==> src/rtl/serializer_arbiter.sv <==
// serializer_arbiter: round-robin front end that shares one 16-to-1 serializer
// between NUM_REQ requesters. It latches the winning word, runs the
// start / data_loaded / data_sent handshake and pulses ack to the winner.
// Optional macro SER_TIMEOUT_EN adds a per-transfer watchdog (TIMEOUT_CYCLES)
// that aborts a stuck transfer with a timeout_err pulse.
//
// state | meaning
// IDLE  | no transfer; pick a round-robin winner when any req is set
// LOAD  | ser_start held high until the serializer reports data_loaded
// SEND  | waiting for data_sent; ack the granted requester on it
// DRAIN | waiting for data_sent to drop before the next grant

module serializer_arbiter #(
   parameter int NUM_REQ        = 4,
   parameter int DATA_W         = 16,
   parameter int TIMEOUT_CYCLES = 64,
   localparam int GW            = (NUM_REQ > 1) ? $clog2(NUM_REQ) : 1
) (
   input  logic                      clock,
   input  logic                      resetn,
   input  logic [NUM_REQ-1:0]        req,
   input  logic [NUM_REQ*DATA_W-1:0] req_data,
   output logic [NUM_REQ-1:0]        ack,
   output logic                      busy,
   output logic [GW-1:0]             grant_id,
   output logic [DATA_W-1:0]         ser_data,
   output logic                      ser_start,
   input  logic                      ser_data_loaded,
   input  logic                      ser_data_sent,
   output logic                      timeout_err
);

   typedef enum logic [1:0] {
      ST_IDLE  = 2'd0,
      ST_LOAD  = 2'd1,
      ST_SEND  = 2'd2,
      ST_DRAIN = 2'd3
   } state_t;

   state_t               state, state_nxt;
   logic [GW-1:0]        last_grant, last_nxt;
   logic [GW-1:0]        winner, cand;
   logic                 found;
   logic [GW-1:0]        gid_nxt;
   logic [DATA_W-1:0]    data_nxt;
   logic                 start_nxt;
   logic [NUM_REQ-1:0]   ack_nxt;

`ifdef SER_TIMEOUT_EN
   localparam int CW = $clog2(TIMEOUT_CYCLES + 1);
   logic [CW-1:0] tmo_cnt;
   logic          tmo_hit;
   logic          terr_nxt;

   // Watchdog down-counter: preloaded while idle, runs through LOAD and SEND.
   always_ff @(posedge clock or negedge resetn) begin
      if (!resetn) begin
         tmo_cnt <= CW'(TIMEOUT_CYCLES - 1);
      end else if (state == ST_IDLE) begin
         tmo_cnt <= CW'(TIMEOUT_CYCLES - 1);
      end else if ((state == ST_LOAD || state == ST_SEND) && tmo_cnt != '0) begin
         tmo_cnt <= tmo_cnt - 1'b1;
      end
   end

   assign tmo_hit = (tmo_cnt == '0);

   // Abort pulse is registered so it lines up with the DRAIN entry.
   always_ff @(posedge clock or negedge resetn) begin
      if (!resetn) begin
         timeout_err <= 1'b0;
      end else begin
         timeout_err <= terr_nxt;
      end
   end
`else
   logic [31:0] unused_timeout;
   assign unused_timeout = TIMEOUT_CYCLES;
   assign timeout_err    = 1'b0;
`endif

   // Round-robin scan starting just after the last served requester.
   always_comb begin
      winner = '0;
      cand   = '0;
      found  = 1'b0;
      for (int k = 1; k <= NUM_REQ; k++) begin
         cand = GW'((int'(last_grant) + k) % NUM_REQ);
         if (!found && req[cand]) begin
            winner = cand;
            found  = 1'b1;
         end
      end
   end

   // Next-state and next-output logic for the handshake sequencer.
   always_comb begin
      state_nxt = state;
      last_nxt  = last_grant;
      gid_nxt   = grant_id;
      data_nxt  = ser_data;
      start_nxt = ser_start;
      ack_nxt   = '0;
`ifdef SER_TIMEOUT_EN
      terr_nxt  = 1'b0;
`endif
      case (state)
         ST_IDLE: begin
            if (|req) begin
               state_nxt = ST_LOAD;
               gid_nxt   = winner;
               data_nxt  = req_data[int'(winner)*DATA_W +: DATA_W];
               start_nxt = 1'b1;
            end
         end
         ST_LOAD: begin
            // data_loaded has priority; a coincident data_sent is seen in SEND.
            if (ser_data_loaded) begin
               state_nxt = ST_SEND;
               start_nxt = 1'b0;
            end
`ifdef SER_TIMEOUT_EN
            else if (tmo_hit) begin
               state_nxt = ST_DRAIN;
               start_nxt = 1'b0;
               terr_nxt  = 1'b1;
               last_nxt  = grant_id;
            end
`endif
         end
         ST_SEND: begin
            if (ser_data_sent) begin
               state_nxt         = ST_DRAIN;
               ack_nxt[grant_id] = 1'b1;
               last_nxt          = grant_id;
            end
`ifdef SER_TIMEOUT_EN
            else if (tmo_hit) begin
               state_nxt = ST_DRAIN;
               terr_nxt  = 1'b1;
               last_nxt  = grant_id;
            end
`endif
         end
         ST_DRAIN: begin
            if (!ser_data_sent) begin
               state_nxt = ST_IDLE;
            end
         end
         default: begin
            state_nxt = ST_IDLE;
         end
      endcase
   end

   // State register.
   always_ff @(posedge clock or negedge resetn) begin
      if (!resetn) begin
         state <= ST_IDLE;
      end else begin
         state <= state_nxt;
      end
   end

   // Registered outputs and round-robin pointer.
   always_ff @(posedge clock or negedge resetn) begin
      if (!resetn) begin
         last_grant <= GW'(NUM_REQ - 1);
         grant_id   <= '0;
         ser_data   <= '0;
         ser_start  <= 1'b0;
         ack        <= '0;
      end else begin
         last_grant <= last_nxt;
         grant_id   <= gid_nxt;
         ser_data   <= data_nxt;
         ser_start  <= start_nxt;
         ack        <= ack_nxt;
      end
   end

   assign busy = (state != ST_IDLE);

endmodule

==> config.mk <==
export PLATFORM = ihp-sg13g2
export DESIGN_NAME = serializer_arbiter
export DESIGN_NICKNAME = d
export VERILOG_FILES = /design/src/rtl/serializer_arbiter.sv
export SDC_FILE = /design/constraint.sdc
export NUM_CORES = 1
export LEC_CHECK = 0
export ABC_AREA = 1
export BUFFER_PORTS_ARGS = -buffer_cell sg13g2_buf_2
export CAP_MARGIN = 40
export CORE_UTILIZATION = 49
export DETAILED_ROUTE_END_ITERATION = 8
export PLACE_DENSITY_LB_ADDON = 0.08
export SLEW_MARGIN = 20
export SYNTH_ARGS = -nofsm -noshare
export SYNTH_HDL_FRONTEND = slang
export SYNTH_SLANG_ARGS = --single-unit
==> constraint.sdc <==
create_clock -name clock -period 1.5 [get_ports clock]
set_input_delay 0.3 -clock clock [delete_from_list [all_inputs] [get_ports clock]]
set_output_delay 0.3 -clock clock [all_outputs]
set_load 0.01 [all_outputs]
Word-level counts from Yosys, hierarchy flattened --
Index checks and enable logic that the tools add are counted.
Word-level totals: register bits 27, bits in latches 0, bits in writable memories 0, bits in read-only memories 0, output and inout bits 25, word-level logic and storage cells 66, memories kept 0
Cells by class: $add $sub $neg 4, multiply operators 0, div/mod/pow operators 0, order comparisons 6, equal/unequal tests 7, shifts and indexed selects 1, multiplexer cells 27, bitwise logic cells 0, reduce and logical (&&, ||, !) cells 15
Operator list (number):
- 64-bit by 7-bit variable part select with 16-bit output | 1
- 2-bit two-way mux | 8
- 2-bit by 3-bit less-than comparator with 1-bit output (second input constant) | 5
- 1-bit two-way mux | 10
- 1-bit binary-select mux with 2-bit select | 4
- 4-bit two-way mux | 2
- 2-bit inequality test (second input constant) | 4
- 2-bit one-hot mux with 4 select lines | 1
- 2-bit by 1-bit adder with 2-bit output (second input constant) | 2
- 2-bit adder (second input constant) | 2
- 2-bit equality test (second input constant) | 2
- 1-bit logical AND | 4
- 2-bit AND reduction | 2
- 4-bit AND reduction | 1
- 2-bit nonzero test | 2
- 4-bit OR reduction | 1
- 1-bit logical NOT | 3
- 3-bit AND reduction | 1
- 1-bit demux with 2-bit select | 1
- 2-bit by 1-bit equality test with 1-bit output (second input constant) | 1
- 2-bit by 1-bit >= comparator with 1-bit output (second input constant) | 1
- 2-bit logical NOT | 1
- 1-bit one-hot mux with 2 select lines | 1

Logic depth before layout (Yosys ltp) --
Gate-level depths: netlist (run 1).
word-level depth 14, mapped depth 16, gate-level depth less buffers 14

Worst setup path before layout (run 1) --
OpenSTA, ideal clock, no wires.
path kind register to register, start point register last_grant[0], end point register ser_data[11], arrival time 1184 ps, required time 1383 ps, setup slack 199 ps, stages on the path, launching flop included 14, path buffers 2, clock period less this slack 1301 ps, path through dfrbpq_1 buf_8 xor2_1 nand2_1 nand2_2 nand3_1 nand2_2 nand2_2 buf_4 nand2b_1 nand3_1 nand2_1 nand2_1 nand2_1
On the way: longest elaborated chain between the ends 14
RTL lines:
- start: declaration | line 41 | logic [GW-1:0] last_grant, last_nxt;
- start signal: assignment | line 168 | last_grant <= GW'(NUM_REQ - 1);
- start signal: assignment | line 174 | last_grant <= last_nxt;
- 2-bit by 1-bit adder with 2-bit output | line 88 | cand = GW'((int'(last_grant) + k) % NUM_REQ);
- 1-bit binary-select mux with 2-bit select | line 89 | if (!found && req[cand]) begin
- 1-bit two-way mux (implied by the code) | line 89
- 1-bit two-way mux | line 89
- 1-bit logical NOT | line 89
- 1-bit logical AND | line 89
- 1-bit two-way mux | line 89
- 1-bit logical NOT | line 89
- 1-bit logical AND | line 89
- 1-bit two-way mux | line 89
- 1-bit logical NOT | line 89
- 1-bit logical AND | line 89
- 2-bit two-way mux * | line 89
- 64-bit by 7-bit variable part select with 16-bit output * | line 112 | data_nxt = req_data[int'(winner)*DATA_W +: DATA_W];
- end signal: assignment | line 176 | ser_data <= data_nxt;
- end: declaration | line 26 | output logic [DATA_W-1:0] ser_data,
Mark *: on every way between the ends. The rest lies on a longest branch, timed or not. The select of a mux whose other input is x is not followed. A chain may end at the register's enable or synchronous reset.

Worst setup path after layout (run 1) --
start point register last_grant[0], end point register ser_data[6]
Same word-level chain as after synthesis.

==> results of run 1 <==
==> state kept, by name, summed over array words and instances (netlist names) <==
name / cells
last_grant: 2
ser_start: 1
ser_data: 16
grant_id: 2
ack: 4
state: 2
==> stage by stage <==
step / worst slack [ns] / setup TNS (ns) / instances
2_1_floorplan: 0.1987 / 0 / 288
3_3_place_gp: 0.02873 / 0 / 403
3_5_place_dp: -0.02126 / -0.05697 / 403
4_1_cts: 0.05028 / 0 / 409
5_1_grt: -0.03003 / -0.1326 / 417
6_report: 0.09974 / 0 / 417
==> placed cells by master (no fill, tap or decap) <==
cell	instances
nand3_1	50
nand2_1	67
nor2b_1	2
dfrbpq_2	1
a21oi_1	2
nor3_2	1
tielo	1
nand3b_1	8
nor2_1	19
nand2b_1	41
xor2_1	1
buf_4	11
dfrbpq_1	26
inv_4	2
nor2_2	6
o21ai_1	7
inv_1	31
buf_1	21
inv_2	1
buf_2	101
nor4_1	2
buf_8	6
a21o_1	1
xnor2_1	1
nand2_2	8
==> kinds of logic after synthesis <==
family                 Yosys count  share of synthesized area
other                            1                   0.002077
flip-flops                      27                     0.3785
buffers and inverters           44                    0.08982
AO/OA/AOI/OAI                   10                    0.02700
AND/OR/NAND/NOR                204                     0.4943
XOR/XNOR                         2                   0.008307
==> worst paths after layout <==
kind / to / startpoint / cells after the start / slack (ns)
worst max-delay path: ser_data[6]$_DFFE_PN0P_ / last_grant[0]$_DFFE_PN1P_ / 16 / 0.1
worst min-delay path: ack[3]$_DFF_PN0_ / ser_data_sent / 3 / 0.29
worst max register to register: ser_data[6]$_DFFE_PN0P_ / last_grant[0]$_DFFE_PN1P_ / 16 / 0.1
worst min register to register: ser_data[6]$_DFFE_PN0P_ / ser_data[6]$_DFFE_PN0P_ / 2 / 0.30
max in group asynchronous: ack[1]$_DFF_PN0_ / resetn / 2 / 0.89
min in group asynchronous: ser_data[8]$_DFFE_PN0P_ / resetn / 1 / 0.32
==> metal layers <==
layer,GRT usage,up-vias,wire length [um]
Metal5,0,-,0
Metal2,0.2007,879,4736
Metal1,-,1181,-
Metal4,0,0,104
Metal3,0.1223,24,3483
==> worst reg2reg max path, delay by kind of cell (launching register included) <==
kind | cells | stage delay (ns)
flip-flops | 1 | 0.20
buffers and inverters | 4 | 0.30
AND/OR/NAND/NOR | 12 | 0.78
==> what timing repair did <==
action                                  in CTS  in global routing
setup buffers                                0                  8
gates resized for setup                      0                 18
endpoints found under the hold margin        0                  0
endpoints found under the setup margin       0                 15
==> cell type report <==
class	instances	area [sq um]
clock buffer	5	72.58
clock inverter	1	5.443
fill	366	1885
inverter	33	192.3
multi-input combinational	216	1883
sequential	27	1325
tie	1	7.258
timing repair buffer	134	1297
==> synth_stat cells (3+ instances only) <==
cell / count
nand3_1: 50
dfrbpq_1: 27
nor2_1: 22
inv_1: 30
nand2_2: 4
nor2_2: 3
nand2b_1: 41
nand2_1: 71
nand3b_1: 8
buf_1: 5
o21ai_1: 7
buf_4: 3
==> metrics.txt, run 1 <==
Highest Clock Rate=714.2 MHz; sequential element share of the synthesized area=0.3785; CP cell instances=buf_8 > inv_4 > nand2_1 > nand2_1 > nor2_1 > nor2_2 > nand3_1 > nand2_2 > nand2_2 > buf_8 > buf_1 > nand2b_1 > nand3_1 > nand2_1 > nand2_1 > nand2_1; yosys warns=1; Synth top area share=0.3785; Routability Congestion=0.5503; Critical Path RT=around 1.6 ns; ant diodes=0; cts hold-fix bufs=0; Layout Utilization=0.7173; # nets final=490; final instance area=between 4000 and 5000 sq um; CORE AREA=6668 sq um; Routed WL=between 8000 and 9000 um; Hold WS=about 0.29 ns; Max stage delay on crit path=about 0.20 ns; status=finished, final reports clean; Rows=21; dpl hpwl=around 7000 um; Synth Instances=about 290; syn nets=between 300 and 400; Initial DRT Pass Iterations=4; top_reg_cell synth=dfrbpq_1; Initial Util=0.5241; slew margin rel.=0.9128; H-tree depth=2; Top Ports=97; CP bufs+invs=4; synthesized cell area=about 3500 sq um; tap cell count=0; Vias/cell=4.998; first-pass GRT wire length=12890 um; max capacitance violation total=0; most common cell type on the critical path=nand2_1; CP Max Fanout=8; Setup Crit Path Kind=reg2reg; largest area contributor in the netlist=dfrbpq_1; crit path DAT=1.48 ns; vias in the first global route=between 2000 and 2500; post-synth cell types=24; port bufs=95; CP startpoint kind=register; Clock Sinks=27; Clock Skew=around 0.0027 ns; Area Growth Syn to Fin=36.86%; clock root cell=buf_4; CP Capture Type=register; gr usage total=0.07841; fin crit period=between 1 and 1.5 ns; initial antenna violation count=0; max-fanout violation count=0; Vias=around 2100; Skew-Pair Late Insertion Delay=between 0.15 and 0.2 ns; DRT antenna net count=0; largest cells by area after synthesis=dfrbpq_1 38%, nand2_1 15%, nand3_1 13%, nand2b_1 11%, inv_1 4.7%; die width=between 100 and 150 um; family with the most delay on the worst path=simple AND/OR/NAND/NOR gates; share of the clock period used by the worst path=0.9335; Max Root-Sink Buffers=2; cts bufs inserted=5; CTS tree=done; share of cells above drive strength 1=0.3285; max-slew violations=0; DR WL/cell=between 15 and 20 um; syn avg cell area=between 10 and 15 sq um; DIE HEIGHT=about 120 um; DP Area=4554 sq um; register bit count reported by yosys=27; final hold viol count=0; Slew @ Worst Pin=between 0.2 and 0.25 ns; CTS clock-pin slew for the worst setup and hold paths=0.05 ns; Critical-path top delay cell=dfrbpq_2; die area=14270 sq um; GRT overflow=0; Hold Crit Class=in2reg; DR DRC count=0; initial drt markers=95; # setup viols final=0; largest net degree at the start of global routing=9
Power of run 1 is left out: the tool's default activity adds up to more than one toggle a clock period on the data nets, which glitch-free logic cannot reach.
==> run 2, diff against run 1 <==
CORE_UTILIZATION = 45   (was 49)
clock period = 1.19 ns   (was 1.5 ns; I/O delays follow)
==> run 2 against run 1 <==
The run now ends with setup timing unresolved. Non-clock buffer count increased by 11. Die area increased by 6.2%. First-iteration DRC count grew 11%. Count of clock-buffer cells in the layout unchanged. Via count increased by 2.3%. Highest routed layer unchanged. Maximum frequency down 0.86%. Routed wire length increased by 2.6%. Worst setup slack got worse by 0.32 ns. Global-route usage down 0.17 points. Hold slack got worse by 0.072 ns. Critical path type unchanged.
==> metrics.txt, run 2 (same netlist as run 1, synthesis figures left out) <==
crit path DAT=1.50 ns (+0.02 ns); Hold Crit Class=in2reg; DRT antenna net count=0 (unchanged); max-fanout violation count=0 (unchanged); die width=123.1 um (+3.1%); Critical Path RT=1.27 ns (-0.31 ns); max FFs per register=16 (unchanged); Largest Register=ser_data; ant diodes=0 (unchanged); Initial DRT Pass Iterations=4 (unchanged); commonest non-fill, non-tap cell in the layout=buf_2; Rows=22 (+4.8%); Slew @ Worst Pin=0.2248 ns (+0.006165 ns); largest net degree at the start of global routing=9 (unchanged); Max stage delay on crit path=0.21 ns (about the same); Clock Sinks=27 (unchanged); RSZ-0062 raised after global routing=true; Setup Crit Path Kind=reg2reg; clock root cell=buf_4; Skew-Pair Late Insertion Delay=0.20 ns (about the same); port bufs=95 (unchanged); Reg2Reg Setup Slack=-0.22 ns (-0.32 ns); slew margin rel.=0.9103 (-0.002459); Top Ports=97 (unchanged); final setup margin=-0.2224 ns (-0.3222 ns); most frequent cells in the layout=97 x buf_2, 61 x nand2_1, 50 x nand3_1; tap cell count=0 (unchanged); max capacitance violation total=0 (unchanged); share of cells above drive strength 1=0.3435 (+0.01492); Critical path origin=last_grant[0]$_DFFE_PN1P_; # nets final=501 (+2.2%); placed cells=419 (+4.0%); cts bufs inserted=5 (unchanged); CP endpoint=ser_data[7]$_DFFE_PN0P_; Highest Clock Rate=708.0 MHz (-0.86%); Vias=2131 (+2.3%); Routability Congestion=0.5289 (-3.9%); CORE AREA=7305 sq um (+9.6%); WP depth=12 (-4); Clock Skew=0.003464 ns (+0.0007343 ns); share of the clock period used by the worst path=1.187 (+0.2534); RR Endpoint=ser_data[7]$_DFFE_PN0P_; CTS clock-pin slew for the worst setup and hold paths=0.05 ns (about the same); DR WL/cell=19.95 um (about the same); Largest regs=ser_data x16, ack x4; Reg2Reg Depth=12 (-4); dpl hpwl=7093 um (+2.8%); fin crit period=1.412 ns (+0.01215 ns); Area Growth Syn to Fin=43.35%; gr usage total=0.07675 (-0.001666); GRT overflow=0 (unchanged); vias in the first global route=2177 (+1.8%); Max Root-Sink Buffers=2 (unchanged); Layout Cells excl Fill=428 (+2.6%); CTS tree=done; DIE HEIGHT=123.1 um (+3.1%); Routed WL=8538 um (+2.6%); # setup viols final=17 (+17); final hold viol count=0 (unchanged); pre-CTS setup slack=-0.2303 ns (-0.2090 ns); DR DRC count=0 (unchanged); cts hold-fix bufs=0 (unchanged); status=finished, violations left; Vias/cell=4.979 (-0.37%); # fillers=396 (+8.2%); CP Capture Type=register; Critical-path top delay cell=dfrbpq_2; family with the most delay on the worst path=simple AND/OR/NAND/NOR gates; max-slew violations=0 (unchanged); initial drt markers=105 (+11%); CP Max Fanout=8 (unchanged); Initial Util=0.4784 (-0.04569); H-tree depth=2 (unchanged); failing checks=setup timing; RR Startpoint=last_grant[0]$_DFFE_PN1P_; most common cell type on the critical path=nand2_2; CP startpoint kind=register; die area=15160 sq um (+6.2%); first-pass GRT wire length=13350 um (+3.6%); initial antenna violation count=0 (unchanged); CP cell instances=buf_8 > xor2_1 > nand2_2 > nand2_2 > nand3_1 > nand2_2 > nand2_2 > buf_4 > buf_8 > nor2_1 > nand3b_1 > nand3_1; CP bufs+invs=3 (-1)
## run 2: changes by cell type in the layout (fill, tap and decap cells not counted)
cell / change
buf_2: -4
nand2_1: -6
inv_8: +1
buf_4: -5
nor2_1: -4
buf_1: +11
nor2_2: +4
nand2_2: +6
buf_8: +9
inv_4: -1
## run 2: worst register-to-register path, stage delays in order (launching register included)
cell	delay, ns
dfrbpq_2	0.21
buf_8	0.09
xor2_1	0.15
nand2_2	0.09
nand2_2	0.05
nand3_1	0.11
nand2_2	0.07
nand2_2	0.12
buf_4	0.13
buf_8	0.09
nor2_1	0.05
nand3b_1	0.08
nand3_1	0.07
## run 2: how the worst min path moves through the flow
stage / start / endpoint / slack, ns / cells after the start
2_1_floorplan: grant_id[0]$_DFFE_PN0P_ / ack[0]$_DFF_PN0_ / 0.29 / 1
3_3_place_gp: grant_id[0]$_DFFE_PN0P_ / ack[0]$_DFF_PN0_ / 0.27 / 1
3_5_place_dp: grant_id[0]$_DFFE_PN0P_ / ack[0]$_DFF_PN0_ / 0.28 / 1
4_1_cts: ser_data_sent / ack[3]$_DFF_PN0_ / 0.22 / 3
5_1_grt: ser_data_sent / ack[3]$_DFF_PN0_ / 0.22 / 3
6_report: ser_data_sent / ack[3]$_DFF_PN0_ / 0.22 / 3
## run 2: final cells by class
type / instances / area [sq um] / area share
repair buffers: 145 / 1481 / 0.2955
tie cells: 1 / 7.258 / 0.001449
inverters: 33 / 199.6 / 0.03984
flip-flops and latches: 27 / 1325 / 0.2644
multi-input cells: 216 / 1920 / 0.3832
clock buffers: 5 / 72.58 / 0.01449
clock inverters: 1 / 5.443 / 0.001087
## run 2: per-stage QoR
stage | setup TNS (ns) | area, sq um | hold WS, ns | util
CTS | -2.655 | 4897 | 0.2153 | 0.6704
global placement | -2.879 | 4750 | 0.2668 | 0.6503
finish | -3.084 | 5010 | 0.2181 | 0.6858
detailed placement | -3.379 | 4750 | 0.2835 | 0.6503
floorplan | -1.438 | 3495 | 0.2871 | -
global route | -5.018 | 5010 | 0.2155 | 0.6858
## run 2: per-layer routing
layer / GRT usage / routed length [um] / vias to the layer above / share of wire
Metal1: - / - / 1205 / -
Metal2: 0.2029 / 4894 / 897 / 0.57
Metal3: 0.1152 / 3495 / 29 / 0.41
Metal4: 0 / 149 / 0 / 0.017
Metal5: 0 / 0 / - / 0
## run 2: what timing repair did
item | 4_1_cts | 5_1_grt
endpoints found under the setup margin | 17 | 18
gates resized for setup | 12 | 19
setup buffers | 2 | 1
pin swaps | 4 | 8
Power of run 2 is left out for the same reason.
==> run 3, diff against run 2 <==
CELL_PAD_IN_SITES_DETAIL_PLACEMENT = 1   (was default)
CELL_PAD_IN_SITES_GLOBAL_PLACEMENT = 1   (was default)
CORE_UTILIZATION = 32   (was 45)
==> run 3 against run 2 <==
The flow still finishes with violations (setup timing). Core utilization is 21 points lower. Die area rose by 28%. Routed wire length is 12% higher. Final cell count is 0.93% higher. First-iteration DRC count rose by 9.5%. Flip-flop and latch count is the same. Via count is 0.84% lower. Critical path depth up 2. Count of clock-buffer cells in the layout is the same. Critical path type unchanged. Critical endpoint is now ser_data[15]$_DFFE_PN0P_. Highest routed layer unchanged.
==> metrics.txt, run 3 (same netlist as run 1, synthesis figures left out) <==
share of cells above drive strength 1=0.3426 (-0.0008654); CP startpoint kind=register; Routed WL=9547 um (+12%); Layout Cells excl Fill=432 (+0.93%); crit path DAT=1.48 ns (-0.02 ns); Highest Clock Rate=715.6 MHz (+1.1%); vias in the first global route=2315 (+6.3%); Largest regs=ser_data x16, ack x4; max capacitance violation total=0 (unchanged); CP Max Fanout=7 (-1); Slew @ Worst Pin=0.2291 ns (+0.004295 ns); failing checks=setup timing; final hold viol count=0 (unchanged); cts bufs inserted=5 (unchanged); pre-CTS setup slack=-0.2931 ns (-0.06278 ns); Vias/cell=4.891 (-1.8%); slew margin rel.=0.9086 (-0.001713); first-pass GRT wire length=14590 um (+9.3%); tap cell count=0 (unchanged); DR WL/cell=22.10 um (+11%); Clock Skew=0.003849 ns (+0.0003850 ns); CP cell instances=buf_8 > xor2_1 > nand2_2 > nand2_2 > nand3_1 > nand2_2 > nand2_2 > buf_8 > buf_8 > nand2b_1 > nand3_1 > nand2_1 > nand2_1 > nand2_1; Rows=27 (+23%); ant diodes=0 (unchanged); largest net degree at the start of global routing=9 (unchanged); max FFs per register=16 (unchanged); Initial Util=0.3287 (-0.1497); # fillers=835 (+110%); most frequent cells in the layout=104 x buf_2, 62 x nand2_1, 50 x nand3_1; port bufs=95 (unchanged); Hold Crit Class=in2reg; commonest non-fill, non-tap cell in the layout=buf_2; die area=19460 sq um (+28%); Max Root-Sink Buffers=2 (unchanged); Max stage delay on crit path=0.20 ns (about the same); Reg2Reg Setup Slack=-0.21 ns (+0.02 ns); Skew-Pair Late Insertion Delay=0.19 ns (about the same); dpl hpwl=8042 um (+13%); # nets final=505 (+0.80%); Reg area=1325 sq um (unchanged); final instance area=5030 sq um (+0.40%); Top Ports=97 (unchanged); DRT antenna net count=0 (unchanged); fin crit period=1.397 ns (-0.01506 ns); Initial DRT Pass Iterations=4 (unchanged); share of the clock period used by the worst path=1.174 (-0.01265); die width=139.5 um (+13%); max-fanout violation count=0 (unchanged); placed cells=417 (-0.48%); max-slew violations=0 (unchanged); CORE AREA=10630 sq um (+46%); DIE HEIGHT=139.5 um (+13%); final setup margin=-0.2074 ns (+0.01506 ns); Routability Congestion=0.5232 (-1.1%); Critical-path top delay cell=dfrbpq_2; DP Area=4723 sq um (-0.57%); Vias=2113 (-0.84%); Setup Crit Path Kind=reg2reg; multi-input logic area=1898 sq um (-1.1%); CP Capture Type=register; CTS tree=done; RSZ-0062 raised after global routing=true; Largest Register=ser_data; Area Growth Syn to Fin=43.93%; Clock Sinks=27 (unchanged); DR DRC count=0 (unchanged); initial antenna violation count=0 (unchanged); clock root cell=buf_4; most common cell type on the critical path=nand2_2; Critical Path RT=1.27 ns (about the same); Layout Utilization=0.4731 (-0.2127); GRT overflow=0 (unchanged); CTS clock-pin slew for the worst setup and hold paths=0.05 ns (about the same); status=finished, violations left; initial drt markers=115 (+9.5%); gr usage total=0.06641 (-0.01034); H-tree depth=2 (unchanged); # setup viols final=17 (unchanged)
-- run 3: cell count changes in the layout (fill, tap and decap cells not counted) --
cell,before,now
buf_1,32,29
buf_2,97,104
nand2_1,61,62
nand2_2,14,13
nor2_1,15,20
nor2_2,10,5
-- run 3: per-layer routing --
layer / GRT usage / vias up / wire length (um)
Metal1: - / 1211 / -
Metal2: 0.1772 / 889 / 5725
Metal3: 0.09811 / 13 / 3769
Metal4: 0 / 0 / 52
Metal5: 0 / - / 0
-- run 3: final cells by class --
| cell class | count | share of cell area |
|---|---|---|
| Multi-Input combinational cell | 216 | 0.3773 |
| Timing Repair Buffer | 149 | 0.3027 |
| Sequential cell | 27 | 0.2633 |
| Inverter | 33 | 0.03968 |
| Clock buffer | 5 | 0.01443 |
| Tie cell | 1 | 0.001443 |
| Clock inverter | 1 | 0.001082 |
-- run 3: through the flow --
step | hold WS, ns | TNS, ns
final | 0.2299 | -3.174
after global placement | 0.2731 | -3.459
after floorplan | 0.2871 | -1.438
after global routing | 0.2323 | -5.788
after CTS | 0.2211 | -3.222
after detailed placement | 0.2818 | -4.204
-- run 3: what timing repair did --
action	CTS	global route
gates resized for setup	9	17
setup buffers	5	4
setup endpoints to repair	18	18
hold buffers	0	0
pin swaps	9	22
-- run 3: path summary, 6_finish.rpt --
| check | startpoint | endpoint | cells after the start |
|---|---|---|---|
| worst max register to register | last_grant[0]$_DFFE_PN1P_ | ser_data[15]$_DFFE_PN0P_ | 14 |
| min in group asynchronous | resetn | ser_data[8]$_DFFE_PN0P_ | 1 |
| max in group asynchronous | resetn | ser_data[3]$_DFFE_PN0P_ | 2 |
| worst min register to register | grant_id[0]$_DFFE_PN0P_ | ack[0]$_DFF_PN0_ | 1 |
| worst min-delay path | ser_data_sent | ack[3]$_DFF_PN0_ | 3 |
| worst max-delay path | last_grant[0]$_DFFE_PN1P_ | ser_data[15]$_DFFE_PN0P_ | 14 |
-- run 3: critical path, delay by kind of cell (launching register included) --
kind	cells	cell delay [ns]
xor gates and xnor gates	1	0.13
buffers and inverters	3	0.28
and+or+nand+nor	10	0.68
DFF	1	0.20
Power of run 3 is left out for the same reason.
